==> config.mk <==
export PLATFORM = ihp-sg13g2
export DESIGN_NAME = ras_spec_ctrl
export DESIGN_NICKNAME = d
export VERILOG_FILES = /design/src/rtl/ras_spec_ctrl.sv
export SDC_FILE = /design/constraint.sdc
export NUM_CORES = 1
export LEC_CHECK = 0
export BUFFER_PORTS_ARGS = -buffer_cell sg13g2_buf_2
export CAP_MARGIN = 20
export CORE_MARGIN = 35
export CORE_UTILIZATION = 25
export CTS_CLUSTER_SIZE = 6
export DETAILED_ROUTE_END_ITERATION = 10
export HOLD_SLACK_MARGIN = 0.08
export PLACE_DENSITY = 0.5
export SLEW_MARGIN = 20
export SYNTH_ARGS = -nofsm -noshare
export SYNTH_HDL_FRONTEND = slang
export SYNTH_SLANG_ARGS = --single-unit
==> constraint.sdc <==
create_clock -name clk -period 2.3 [get_ports clk]
set_clock_uncertainty 0.2 [all_clocks]
set_input_delay 0.23 -clock clk [delete_from_list [all_inputs] [get_ports clk]]
set_output_delay 0.23 -clock clk [all_outputs]
set_load 0.05 [all_outputs]
==> src/rtl/ras_spec_ctrl.sv <==
// Speculation controller between the front end and the return-address stack.
// Optional statistics counters are enabled with RAS_SPEC_CTRL_STATS_EN.
module ras_spec_ctrl #(
   parameter int unsigned STAGES       = 2,
   parameter int unsigned WIDTH        = 32,
   parameter int unsigned MAX_BRANCHES = 16,
   parameter int unsigned FLUSH_LAT    = 2,
   localparam int unsigned TAG_W       = $clog2(MAX_BRANCHES),
   localparam int unsigned LVL_W       = (STAGES > 1) ? $clog2(STAGES) : 1
) (
   input  logic              clk,
   input  logic              reset,
   input  logic              req_valid,
   output logic              req_ready,
   input  logic              req_call,
   input  logic              req_ret,
   input  logic [WIDTH-1:0]  req_addr,
   input  logic              req_branch,
   input  logic [LVL_W-1:0]  req_level,
   output logic [TAG_W-1:0]  req_tag,
   input  logic              res_valid,
   input  logic [TAG_W-1:0]  res_tag,
   input  logic              res_mispredict,
   output logic              ras_push,
   output logic              ras_pop,
   output logic [WIDTH-1:0]  ras_din,
   output logic [STAGES-1:0] ras_commit,
   output logic [STAGES-1:0] ras_flush,
`ifdef RAS_SPEC_CTRL_STATS_EN
   output logic [31:0]       stat_commits,
   output logic [31:0]       stat_flushes,
   output logic [31:0]       stat_stalls,
`endif
   output logic              busy
);

   localparam int unsigned CNT_W = TAG_W + 1;

   typedef enum logic {RUN = 1'b0, FLUSH_WAIT = 1'b1} state_t;

   state_t            state_q, state_d;
   logic [3:0]        flush_cnt_q, flush_cnt_d;
   logic [TAG_W-1:0]  head_q, tail_q;
   logic [CNT_W-1:0]  count_q;
   logic [LVL_W-1:0]  level_q [MAX_BRANCHES];
   logic [MAX_BRANCHES-1:0] resolved_q;

   logic [TAG_W-1:0]  res_rel;
   logic              res_live, mis, good, fire, alloc, retire;

   // Liveness is always measured as distance from head.
   assign res_rel   = res_tag - head_q;
   assign res_live  = {1'b0, res_rel} < count_q;
   assign mis       = res_valid && res_mispredict && res_live;
   assign good      = res_valid && !res_mispredict && res_live;

   assign req_ready = (state_q == RUN)
                      && !(req_branch && (count_q == CNT_W'(MAX_BRANCHES)))
                      && !mis;
   assign fire      = req_valid && req_ready;
   assign alloc     = fire && req_branch;
   assign retire    = (count_q != '0) && resolved_q[head_q] && !mis;

   assign ras_push  = fire && req_call;
   assign ras_pop   = fire && req_ret;
   assign ras_din   = req_addr;
   assign req_tag   = tail_q;
   assign busy      = (state_q == FLUSH_WAIT);

   // Checkpoint queue and commit/flush pulses.
   always_ff @(posedge clk) begin
      if (reset) begin
         head_q     <= '0;
         tail_q     <= '0;
         count_q    <= '0;
         resolved_q <= '0;
         ras_commit <= '0;
         ras_flush  <= '0;
         for (int i = 0; i < int'(MAX_BRANCHES); i++) level_q[i] <= '0;
      end else begin
         ras_commit <= retire ? (STAGES'(1) << level_q[head_q]) : '0;
         ras_flush  <= mis ? (STAGES'(1) << level_q[res_tag]) : '0;
         if (alloc) begin
            level_q[tail_q]    <= req_level;
            resolved_q[tail_q] <= 1'b0;
         end
         if (good) resolved_q[res_tag] <= 1'b1;
         if (retire) head_q <= head_q + TAG_W'(1);
         if (mis) begin
            // Keep the mispredicted checkpoint, squash everything younger.
            tail_q  <= res_tag + TAG_W'(1);
            count_q <= CNT_W'(res_rel) + CNT_W'(1);
         end else begin
            tail_q  <= tail_q + TAG_W'(alloc);
            count_q <= count_q + CNT_W'(alloc) - CNT_W'(retire);
         end
      end
   end

   always_ff @(posedge clk) begin
      if (reset) begin
         state_q     <= RUN;
         flush_cnt_q <= '0;
      end else begin
         state_q     <= state_d;
         flush_cnt_q <= flush_cnt_d;
      end
   end

   // Flush recovery: stall for FLUSH_LAT cycles, restarted by each mispredict.
   always_comb begin
      state_d     = state_q;
      flush_cnt_d = flush_cnt_q;
      case (state_q)
         RUN: begin
            if (mis) begin
               state_d     = FLUSH_WAIT;
               flush_cnt_d = 4'(FLUSH_LAT);
            end
         end
         FLUSH_WAIT: begin
            if (mis) begin
               flush_cnt_d = 4'(FLUSH_LAT);
            end else if (flush_cnt_q <= 4'd1) begin
               state_d = RUN;
            end else begin
               flush_cnt_d = flush_cnt_q - 4'd1;
            end
         end
         default: state_d = RUN;
      endcase
   end

`ifdef RAS_SPEC_CTRL_STATS_EN
   always_ff @(posedge clk) begin
      if (reset) begin
         stat_commits <= '0;
         stat_flushes <= '0;
         stat_stalls  <= '0;
      end else begin
         if (retire && (stat_commits != '1)) stat_commits <= stat_commits + 32'd1;
         if (mis && (stat_flushes != '1))    stat_flushes <= stat_flushes + 32'd1;
         if (req_valid && !req_ready && (stat_stalls != '1))
            stat_stalls <= stat_stalls + 32'd1;
      end
   end
`endif

endmodule
* Yosys cells after proc, flatten, opt, wreduce, memory -nomap -nowiden
Memories as Yosys holds them, arrays and structs flattened. A register that Yosys moved wholly into a read port is not among the register bits.
Cells that the tools add are included.
** Cells by class
- $add $sub $neg :: 8
- Multiply operators :: 0
- Div/mod/pow operators :: 0
- Magnitude comparators :: 7
- Equal/unequal tests :: 3
- Shift operators :: 2
- Muxes and demuxes :: 29
- Bitwise logic cells :: 6
- Reduce and logical (&&, ||, !) cells :: 23
** Operators with widths (count)
- two-way mux 16 bit :: 3
- two-way mux 4 bit :: 7
- AND 16 bit :: 1
- NOT 16 bit :: 1
- OR 16 bit :: 1
- logical AND 1 bit :: 15
- less-than comparator 4 x 5 -> 1 bit, second input constant :: 3
- two-way mux 1 bit :: 13
- adder 4 x 1 -> 4 bit, second input constant :: 2
- demux 1 bit (select 4 bit) :: 2
- greater-or-equal comparator 4 x 1 -> 1 bit, second input constant :: 2
- one-hot mux 4 bit (2 select lines) :: 1
- adder 4 x 1 -> 5 bit, second input constant :: 1
- adder 5 x 1 -> 5 bit :: 1
- == test 5 bit, second input constant :: 1
- less-than comparator 4 x 5 -> 1 bit :: 1
- two-way mux 5 bit :: 1
- nonzero test 5 bit :: 1
- subtractor 5 x 1 -> 5 bit :: 1
- adder 4 x 1 -> 4 bit :: 1
- binary-select mux 1 bit (select 4 bit) :: 1
- less-or-equal comparator 4 x 1 -> 1 bit, second input constant :: 1
- OR reduction 2 bit :: 2
- << shifter 1 x 1 -> 2 bit, first input constant :: 2
- other kinds (9) :: 13
** Storage, ports and cells
- Register bits after elaboration :: 38
- Latch bits :: 0
- Bits in writable memories :: 16
- Memory bits (read-only) :: 0
- Bits of input ports :: 45
- Output and inout port bits :: 44
- Logic and storage cells :: 87
- Memories :: 1
** Memories
- level_q :: words 16, width 1, read ports 2, clocked after Yosys merged registers in 1, write ports 16, RTL line 45 : logic [LVL_W-1:0] level_q [MAX_BRANCHES];

* Logic depth before layout (Yosys ltp)
Gate-level depths: netlist of run 1.
- Depth in word-level cells :: 12
- Mapped depth :: 12
- Mapped depth without buffers :: 8

* Worst setup path after synthesis of run 1
No wires, ideal clock.
- Path kind :: input to output
- From :: input res_tag[1]
- To :: output ras_pop
- Arrival :: 1714 ps
- Required time :: 1870 ps
- Slack :: 156 ps
- Cell stages on the path :: 11
- Path buffers :: 3
- Path through :: buf_8 -> nor2b_1 -> a21oi_2 -> o21ai_1 -> xnor2_1 -> a22oi_1 -> buf_2 -> and2_2 -> buf_8 -> and2_1 -> and3_1
** On the way
- Word-level cells in the longest chain between the ends :: 7
** Ends and longest elaborated chain
- start, declared :: RTL line 22 : input logic [TAG_W-1:0] res_tag,
- subtractor 4 bit :: RTL line 52 : assign res_rel = res_tag - head_q;
- less-than comparator 4 x 5 -> 1 bit :: RTL line 53 : assign res_live = {1'b0, res_rel} < count_q;
- logical AND 1 bit :: RTL line 54 : assign mis = res_valid && res_mispredict && res_live;
- logical NOT 1 bit :: RTL line 59 : && !mis;
- logical AND 1 bit :: RTL line 59
- via req_ready :: RTL line 14 : output logic req_ready,
- logical AND 1 bit :: RTL line 60 : assign fire = req_valid && req_ready;
- logical AND 1 bit :: RTL line 65 : assign ras_pop = fire && req_ret;
- end, declared :: RTL line 25 : output logic ras_pop,
The timed path passes the listed nets, and every way through them passes these cells.

* Final worst setup path of run 1
- From :: register head_q[1]
- To :: output ras_pop
** On the way
- Word-level cells in the longest chain between the ends :: 7
** Ends and longest elaborated chain
- start, declared :: RTL line 43 : logic [TAG_W-1:0] head_q, tail_q;
- start signal, assigned :: RTL line 88 : if (retire) head_q <= head_q + TAG_W'(1);
- subtractor 4 bit :: RTL line 52
- less-than comparator 4 x 5 -> 1 bit :: RTL line 53
- logical AND 1 bit :: RTL line 54
- logical NOT 1 bit :: RTL line 59
- logical AND 1 bit :: RTL line 59
- logical AND 1 bit :: RTL line 60
- logical AND 1 bit :: RTL line 65
Every way passes these cells.

==> reports/summary.txt, run 1 <==
Total Wirelength: 14.6 mm
top cell type's share of synthesized area: 0.406
Die Y-Extent: 237 um
Layout Cells excl Fill: 509
pwr dens: 372 nW/um2
Final Util: 0.296
Post-DP Area: 7110 um2
Simple-Gate Fraction of Synth Area: 0.219
CTS tree: built
P_leak: 1230 nW
placed cell count: 476
post-synthesis compound-gate area fraction: 0.107
initial core utilization: 0.258
wire per inst: 28.6 um
1st-iter DRT viols: 122
WS Path Type: register to primary output
Tmin final: 2.17 ns
final hold vios: 0
f_max: 0.460 GHz
GRT Util Overall: 0.0354
FF+latch count, synth: 58
Final period util: 0.945
fraction of layout cells with a size suffix above 1: 0.0982
Filler cells: 1,827
Sink Count: 58
Rel. slew slack: 0.819
CTS Buf Count: 17
Hold Crit Start: flush_cnt_q[3]
max-fanout violation count: 1
vias in the first global route: 3,121
worst-margin pin slew: 0.454 ns
Pre-antenna DRT Iters: 4
Die Wd: 237 um
Skew-Pair Late Insertion Delay: 0.30 ns
port bufs: 24
Final Cell Area: 8030 um2
register area share after synthesis: 0.406
IO Count: 89
total gr overflow: 0
crit path from: head_q[1]
Tapcells: 0
XOR/XNOR Fraction of Synth Area: 0.0415
Gate Count Post-Synth: 434
Area Growth Syn to Fin: 14.7%
Mean Syn Cell Area: 16.1 um2
synth warn: 1
Slew Viols, Final: 0
status: finished with violations
CTS Buffer Depth: 2
Worst Path Max Fanout: 5
Worst setup SP type: register
Distinct cells, synth: 34
Final GP Congestion: 0.495
maximum vdd ir drop: 0.00816 V
clk slew on worst S/H paths: 0.03 ns
initial antenna violation count: 0
DR DRC count: 0
htree depth: 4
Max-Cap Viols: 0
worst r2r src: head_q[1]
mapped cell area: 7000 um2
diode count: 0
worst min path class: register to register
R2R setup slack: 0.20 ns
dpl hpwl: 11.2 mm
core area: 27,200 um2
Root Buffer: buf_8
crit path DAT: 1.74 ns
failing checks: max-fanout violations
ys flop type: dfrbpq_1
FP Rows: 43
largest family of logic cells by synthesized area: simple AND/OR/NAND/NOR gates
total number of vias: 3,089
RSZ-0062 raised after global routing: true
via/cell ratio: 6.07
ANT nets after route: 0
mux cell area share after synthesis: 0.110
endpoint type of the worst setup path: primary output
Data required, critical path: 1.87 ns
count leader, synth: dfrbpq_1
largest net degree at the start of global routing: 17
nets: 550
Synth area leader: dfrbpq_1
die footprint: 56,300 um2
final setup vio count: 0
top post-synthesis cells by count: dfrbpq_1 (58), o21ai_1 (50), buf_1 (49)
ranking of synthesized cells by area: dfrbpq_1 (41%), mux4_1 (8.2%), o21ai_1 (6.5%)
first-pass GRT wire length: 21.9 mm
stage by stage:
stage,setup TNS [ns],total power [mW],setup slack (ns),hold WS (ns)
2_1_floorplan,0,1.57,0.156,0.0667
3_3_place_gp,0,1.54,0.0927,0.0848
3_5_place_dp,0,1.54,0.0646,0.0902
4_1_cts,0,3.01,0.0134,0.0926
5_1_grt,-0.0419,3.07,-0.0357,0.0969
6_report,0,2.99,0.126,0.0953
critical path, cell delays in order, from the launching register on:
cell      delay, ns
dfrbpq_1       0.21
xor2_1         0.23
and2_1         0.14
a221oi_1       0.08
o21ai_1        0.14
nand4_1        0.15
and2_2         0.16
and2_1         0.10
and3_1         0.10
buf_2          0.14
worst paths after layout:
path | end | depth (start not counted)
max | ras_pop | 9
min | flush_cnt_q[3] | 2
max reg2reg | level_q[10] | 11
min reg2reg | flush_cnt_q[3] | 2
cell families (layout without fill, tap and decap cells):
logic type             after synthesis  in the layout
AND/OR/NAND/NOR                    169            169
buffers and inverters               81             99
AO/OA/AOI/OAI                       79             79
flip-flops                          58             58
multiplexers                        26             26
XOR/XNOR                            20             20
other                                1             58
report_power, final:
group	internal (mW)	switching, mW	total [mW]
Sequential	1.38	0.00744	1.38
Clock	1.05	0.404	1.45
Combinational	0.0593	0.0914	0.151
metal layers:
layer | global-route usage | routed length, um | vias up
Metal1 | - | - | 1610
Metal2 | 0.0836 | 7490 | 1410
Metal3 | 0.0597 | 6800 | 69
Metal4 | 0.000621 | 256 | 0
Metal5 | 0 | 0 | -
repair_timing:
action / 4_1_cts / 5_1_grt
hold buffers: 4 / 0
cloned: 0 / 0
gates resized for setup: 0 / 2
pin swaps: 1 / 8
endpoints found under the hold margin: 9 / 0
setup buffers: 1 / 5
setup endpoints to repair: 2 / 20
flip-flops by register name (all words and copies together), names as in the netlist, named ones only:
name	count
busy	1
count_q	5
flush_cnt_q	4
head_q	4
level_q	16
ras_commit	2
ras_flush	2
req_tag	4
resolved_q	16
placed cells by master, fill, tap and decap left out, drive strengths merged:
cell type and count:
nand2 23, xnor2 11, tiehi 58, and4 1
a21o 2, a21oi 24, buf 79, o21ai 50
dfrbpq 58, mux4 15, nand4 12, xor2 9
nand2b 18, mux2 11, dlygate4sd3 4, and3 6
and2 11, nand3b 2, a221oi 2, nor2 25
or2 6, a22oi 1, inv 16, nor3 15
or3 5, nand3 11, nor4 5, nor2b 29
layout make-up:
cell class | instances | area [um2] | share of cell area
Clock buffer | 17 | 749 | 0.0934
Clock inverter | 6 | 32.7 | 0.00407
Inverter | 10 | 54.4 | 0.00678
Multi-Input combinational cell | 294 | 3340 | 0.417
Sequential cell | 58 | 2840 | 0.354
Tie cell | 58 | 421 | 0.0524
Timing Repair Buffer | 66 | 584 | 0.0728
No activity file was read; power rests on OpenSTA's default activity.
==> run 2, diff against run 1 <==
- PLACE_DENSITY: 0.5 -> unset
==> run 2 against run 1 <==
Effect of this change: the run still ends with max-fanout violations unresolved; cell count up 0.98%; first-iteration DRC count up 18%; critical path depth unchanged; sequential power about the same; combinational power about the same; setup slack worse by 0.014 ns; die area unchanged; utilization up 0.24 points; register-to-register slack better by 0.03 ns.
==> reports/summary.txt, run 2 (synthesis results as in run 1) <==
Final period util: 0.951
vias in the first global route: 3,153
Total Wirelength: 13.8 mm
Die Y-Extent: 237 um
Layout Cells excl Fill: 514
pwr dens: 367 nW/um2
cell-internal power: 2.48 mW
r2r endpoint: req_tag[1]
IO Count: 89
worst min path class: register to register
Min-Delay Path Depth: 2
Worst setup SP type: primary input
diode count: 0
initial core utilization: 0.258
switch share: 0.164
CTS Buffer Depth: 2
Top delay family on crit path: buffers and inverters
Post-DP Area: 7140 um2
total gr overflow: 0
commonest cells after routing, fill and taps aside: dfrbpq_1 (58), tiehi (58), o21ai_1 (50)
R2R setup slack: 0.23 ns
Die Wd: 237 um
placed cell count: 479
fraction of layout cells with a size suffix above 1: 0.0934
crit path buf inv count: 3
Final Cell Area: 8090 um2
sequential cell area: 2840 um2
Worst Path Max Fanout: 7
total number of vias: 3,124
Final GP Congestion: 0.491
Tmin final: 2.19 ns
initial antenna violation count: 0
CTS tree: built
failing checks: max-fanout violations
worst-margin pin slew: 0.343 ns
Area Growth Syn to Fin: 15.6%
Root Buffer: buf_8
Worst R2R Path Depth: 11
Data required, critical path: 1.87 ns
sequential power share: 0.466
Clk pwr share: 0.483
Slew Viols, Final: 0
ANT nets after route: 0
status: finished with violations
Sink Count: 58
largest net degree at the start of global routing: 17
DR DRC count: 0
maximum vdd ir drop: 0.0115 V
crit-path cells: dlygate4sd3_1, buf_2, xnor2_1, xnor2_1, a22oi_1, and2_2, and2_1, and3_1, buf_4
dpl hpwl: 10.5 mm
1st-iter DRT viols: 144
endpoint type of the worst setup path: primary output
Pre-antenna DRT Iters: 4
CP peak stage delay: 0.37 ns
biggest regs: level_q (16), resolved_q (16), count_q (5)
sw power: 0.486 mW
slowest CP cell: dlygate4sd3_1
Hold Crit Start: flush_cnt_q[3]
nets: 555
Final Util: 0.298
port bufs: 24
GRT Util Overall: 0.0335
final hold vios: 0
CTS Buf Count: 17
f_max: 0.457 GHz
first-pass GRT wire length: 21.2 mm
P_leak: 1230 nW
Setup TNS: 0 ns
FP Rows: 43
total chip power: 2.97 mW
most frequent CP cell: xnor2_1
Tapcells: 0
htree depth: 4
Skew-Pair Late Insertion Delay: 0.29 ns
Rel. slew slack: 0.863
Hold Path Sink: flush_cnt_q[3]
final setup vio count: 0
WS Path Type: primary input to primary output
max-fanout violation count: 1
Comb power frac: 0.051
Max-Cap Viols: 0
worst r2r src: head_q[1]
via/cell ratio: 6.08
Filler cells: 1,816
multi-input logic area: 3350 um2
die footprint: 56,300 um2
wire per inst: 26.8 um
core area: 27,200 um2
clk slew on worst S/H paths: 0.03 ns
crit path DAT: 1.76 ns
run 2: through the flow:
stage               worst slack, ns  hold slack [ns]
floorplan                     0.156           0.0667
global placement              0.156           0.0864
detailed placement           0.0830           0.0866
CTS                          0.0895           0.0975
global route               -0.00710            0.116
finish                        0.113           0.0961
run 2: cell type report:
cell class / instances / area share
repair buffers: 71 / 0.0798
clock buffers: 17 / 0.0926
flip-flops and latches: 58 / 0.351
tie cells: 58 / 0.0520
multi-input cells: 294 / 0.414
inverters: 10 / 0.00673
clock inverters: 6 / 0.00404
run 2: power groups by stage:
| stage | clock [mW] | combinational, mW | sequential [mW] |
|---|---|---|---|
| 6_report | 1.44 | 0.151 | 1.39 |
| 5_1_grt | 1.50 | 0.167 | 1.39 |
| 4_1_cts | 1.46 | 0.149 | 1.38 |
| 3_5_place_dp | 0 | 0.142 | 1.40 |
| 3_3_place_gp | 0 | 0.141 | 1.40 |
| 2_1_floorplan | 0 | 0.168 | 1.40 |
run 2: worst min-delay path, delay by kind of cell, from the launching register on:
kind,cells,cell delay [ns]
buffers and inverters,1,0.04
flip-flops,1,0.18
AND/OR/NAND/NOR,1,0.04
run 2: repair_timing:
action | in CTS | in global routing
hold buffers | 8 | 0
gates cloned | 0 | 0
setup buffers | 2 | 2
hold endpoints to repair | 14 | 0
pin swaps | 2 | 5
resized for setup | 0 | 3
endpoints found under the setup margin | 3 | 3
run 2: worst max-delay path by stage:
| stage | start | endpoint | slack [ns] | cells after the start |
|---|---|---|---|---|
| 2_1_floorplan | res_tag[1] | ras_pop | 0.16 | 11 |
| 3_3_place_gp | res_tag[2] | req_tag[3] | 0.16 | 10 |
| 3_5_place_dp | res_tag[2] | req_tag[1] | 0.08 | 10 |
| 4_1_cts | head_q[1] | ras_pop | 0.09 | 9 |
| 5_1_grt | head_q[1] | ras_pop | -0.007 | 9 |
| 6_report | res_tag[3] | ras_pop | 0.11 | 9 |
run 2: routing by layer:
layer | part of all wire | global-route usage | wire [um] | up-vias
Metal1 | - | - | - | 1619
Metal2 | 0.53 | 0.0834 | 7310 | 1435
Metal5 | 0 | 0 | 0 | -
Metal3 | 0.43 | 0.0532 | 5980 | 70
Metal4 | 0.036 | 0.000310 | 497 | 0
==> run 3, diff against run 2 <==
==> constraint.sdc (replaced) <==
create_clock -name clk -period 2.3 [get_ports clk]
set_clock_uncertainty 0.2 [all_clocks]
set_input_delay 0.23 -clock clk [delete_from_list [all_inputs] [get_ports clk]]
set_output_delay 0.23 -clock clk [all_outputs]
set_load 0.01 [all_outputs]
==> run 3 against run 2 <==
Effect of this change: the flow still finishes with violations (max-fanout violations); non-clock buffer count unchanged; sequential share of layout area grew 0.11 points; fmax rose by 1.2%; first-iteration DRC count fell by 15%; worst hold slack improved by 0.0091 ns; sequential power about the same; combinational power is 7% lower; sequential cell count did not move; utilization fell by 0.094 points; via count hardly changed; design area shrank 0.31%; cell count unchanged; largest cell class unchanged; largest power group unchanged.
==> reports/summary.txt, run 3 (synthesis results as in run 1) <==
status: finished with violations
failing checks: max-fanout violations
wire length on Metal4: 706 um
clk slew on worst S/H paths: 0.03 ns
Final period util: 0.940
port bufs: 24
Rel. slew slack: 0.869
commonest cells after routing, fill and taps aside: dfrbpq_1 (58), tiehi (58), o21ai_1 (50)
crit path buf inv count: 3
switch share: 0.159
Slew Viols, Final: 0
Total Wirelength: 13.6 mm
Tmin final: 2.16 ns
Root Buffer: buf_8
Setup TNS: 0 ns
CTS tree: built
Top delay family on crit path: simple AND/OR/NAND/NOR gates
slowest CP cell: dlygate4sd3_1
Final GP Congestion: 0.493
Data required, critical path: 1.87 ns
fraction of layout cells with a size suffix above 1: 0.0934
biggest regs: level_q (16), resolved_q (16), count_q (5)
f_max: 0.463 GHz
Worst setup SP type: primary input
Skew-Pair Late Insertion Delay: 0.30 ns
die footprint: 56,300 um2
largest net degree at the start of global routing: 17
Pre-antenna DRT Iters: 4
max-fanout violation count: 1
sw power: 0.471 mW
core area: 27,200 um2
IO Count: 89
Metal2 wire length: 6.76 mm
Sink Count: 58
wire per inst: 26.4 um
hold_ws: 0.105 ns
via/cell ratio: 6.08
Tapcells: 0
Max-Cap Viols: 0
Area Growth Syn to Fin: 15.3%
Die Y-Extent: 237 um
CTS Buffer Depth: 2
first-pass GRT wire length: 21.0 mm
ANT nets after route: 0
initial core utilization: 0.258
Metal3 Wirelength: 6.11 mm
final setup vio count: 0
dpl hpwl: 10.4 mm
final hold vios: 0
FP Rows: 43
maximum vdd ir drop: 0.0114 V
DR DRC count: 0
worst-margin pin slew: 0.329 ns
1st-iter DRT viols: 123
total number of vias: 3,125
pwr dens: 366 nW/um2
RSZ-0062 raised after global routing: false
initial antenna violation count: 0
total gr overflow: 0
htree depth: 4
P_leak: 1230 nW
CTS Buf Count: 17
vias in the first global route: 3,135
Comb power frac: 0.048
endpoint type of the worst setup path: primary output
worst min path class: register to register
Die Wd: 237 um
Clk pwr share: 0.484
Worst Path Max Fanout: 8
cell-internal power: 2.48 mW
crit-path cells: dlygate4sd3_1, buf_4, nor2b_1, nand2b_2, xor2_1, o21ai_1, nand4_1, and2_2, and2_1, and3_1, buf_2
WS Path Type: primary input to primary output
Filler cells: 1,809
GRT Util Overall: 0.0331
diode count: 0
sequential power share: 0.469
CP peak stage delay: 0.36 ns
nets: 555
crit path DAT: 1.73 ns
==> run 3: path summary, 6_finish.rpt <==
path / from / end / cells after the start / slack (ns)
setup / recovery: res_tag[2] / ras_pop / 11 / 0.14
hold / removal: resolved_q[14] / resolved_q[14] / 2 / 0.11
setup reg to reg: head_q[1] / register / 10 / 0.23
hold reg to reg: resolved_q[14] / resolved_q[14] / 2 / 0.11
==> run 3: layout make-up <==
type	instances	area, um2	area share
Multi-Input combinational cell	294	3350	0.415
Timing Repair Buffer	71	619	0.0767
Clock inverter	6	32.7	0.00405
Inverter	10	54.4	0.00675
Tie cell	58	421	0.0522
Sequential cell	58	2840	0.352
Clock buffer	17	749	0.0929
==> run 3: worst min-delay path: stages, from the launching register on <==
cell,delay [ns]
dfrbpq_1,0.18
nand3_1,0.04
o21ai_1,0.05
==> run 3: layer usage <==
| metal | GRT usage | part of all wire | vias up |
|---|---|---|---|
| Metal3 | 0.0541 | 0.45 | 87 |
| Metal2 | 0.0808 | 0.50 | 1424 |
| Metal4 | 0.000310 | 0.052 | 0 |
| Metal5 | 0 | 0 | - |
| Metal1 | - | - | 1614 |
==> run 3: stage by stage <==
step	area [um2]	power (mW)	utilization	setup slack [ns]	std cells
3_5_place_dp	7130	1.53	0.262	0.0684	478
2_1_floorplan	7410	1.52	-	0.434	491
3_3_place_gp	7130	1.53	0.262	0.122	478
5_1_grt	8070	3.04	0.297	0.00129	514
6_report	8070	2.96	0.297	0.138	514
4_1_cts	8010	2.98	0.295	0.0110	508
==> run 3: timing repair <==
item                                    CTS  global route
setup buffers                             2             6
endpoints found under the setup margin    3             8
hold buffers                              5             0
resized for setup                         0             2
hold endpoints to repair                 13             0
pin swaps                                 2             2
==> run 3: power by group through the flow <==
stage	registers (mW)	logic (mW)	clock network [mW]
after floorplan	1.39	0.125	0
after global placement	1.40	0.133	0
after detailed placement	1.40	0.132	0
after CTS	1.39	0.139	1.45
after global routing	1.39	0.158	1.50
final	1.39	0.141	1.43
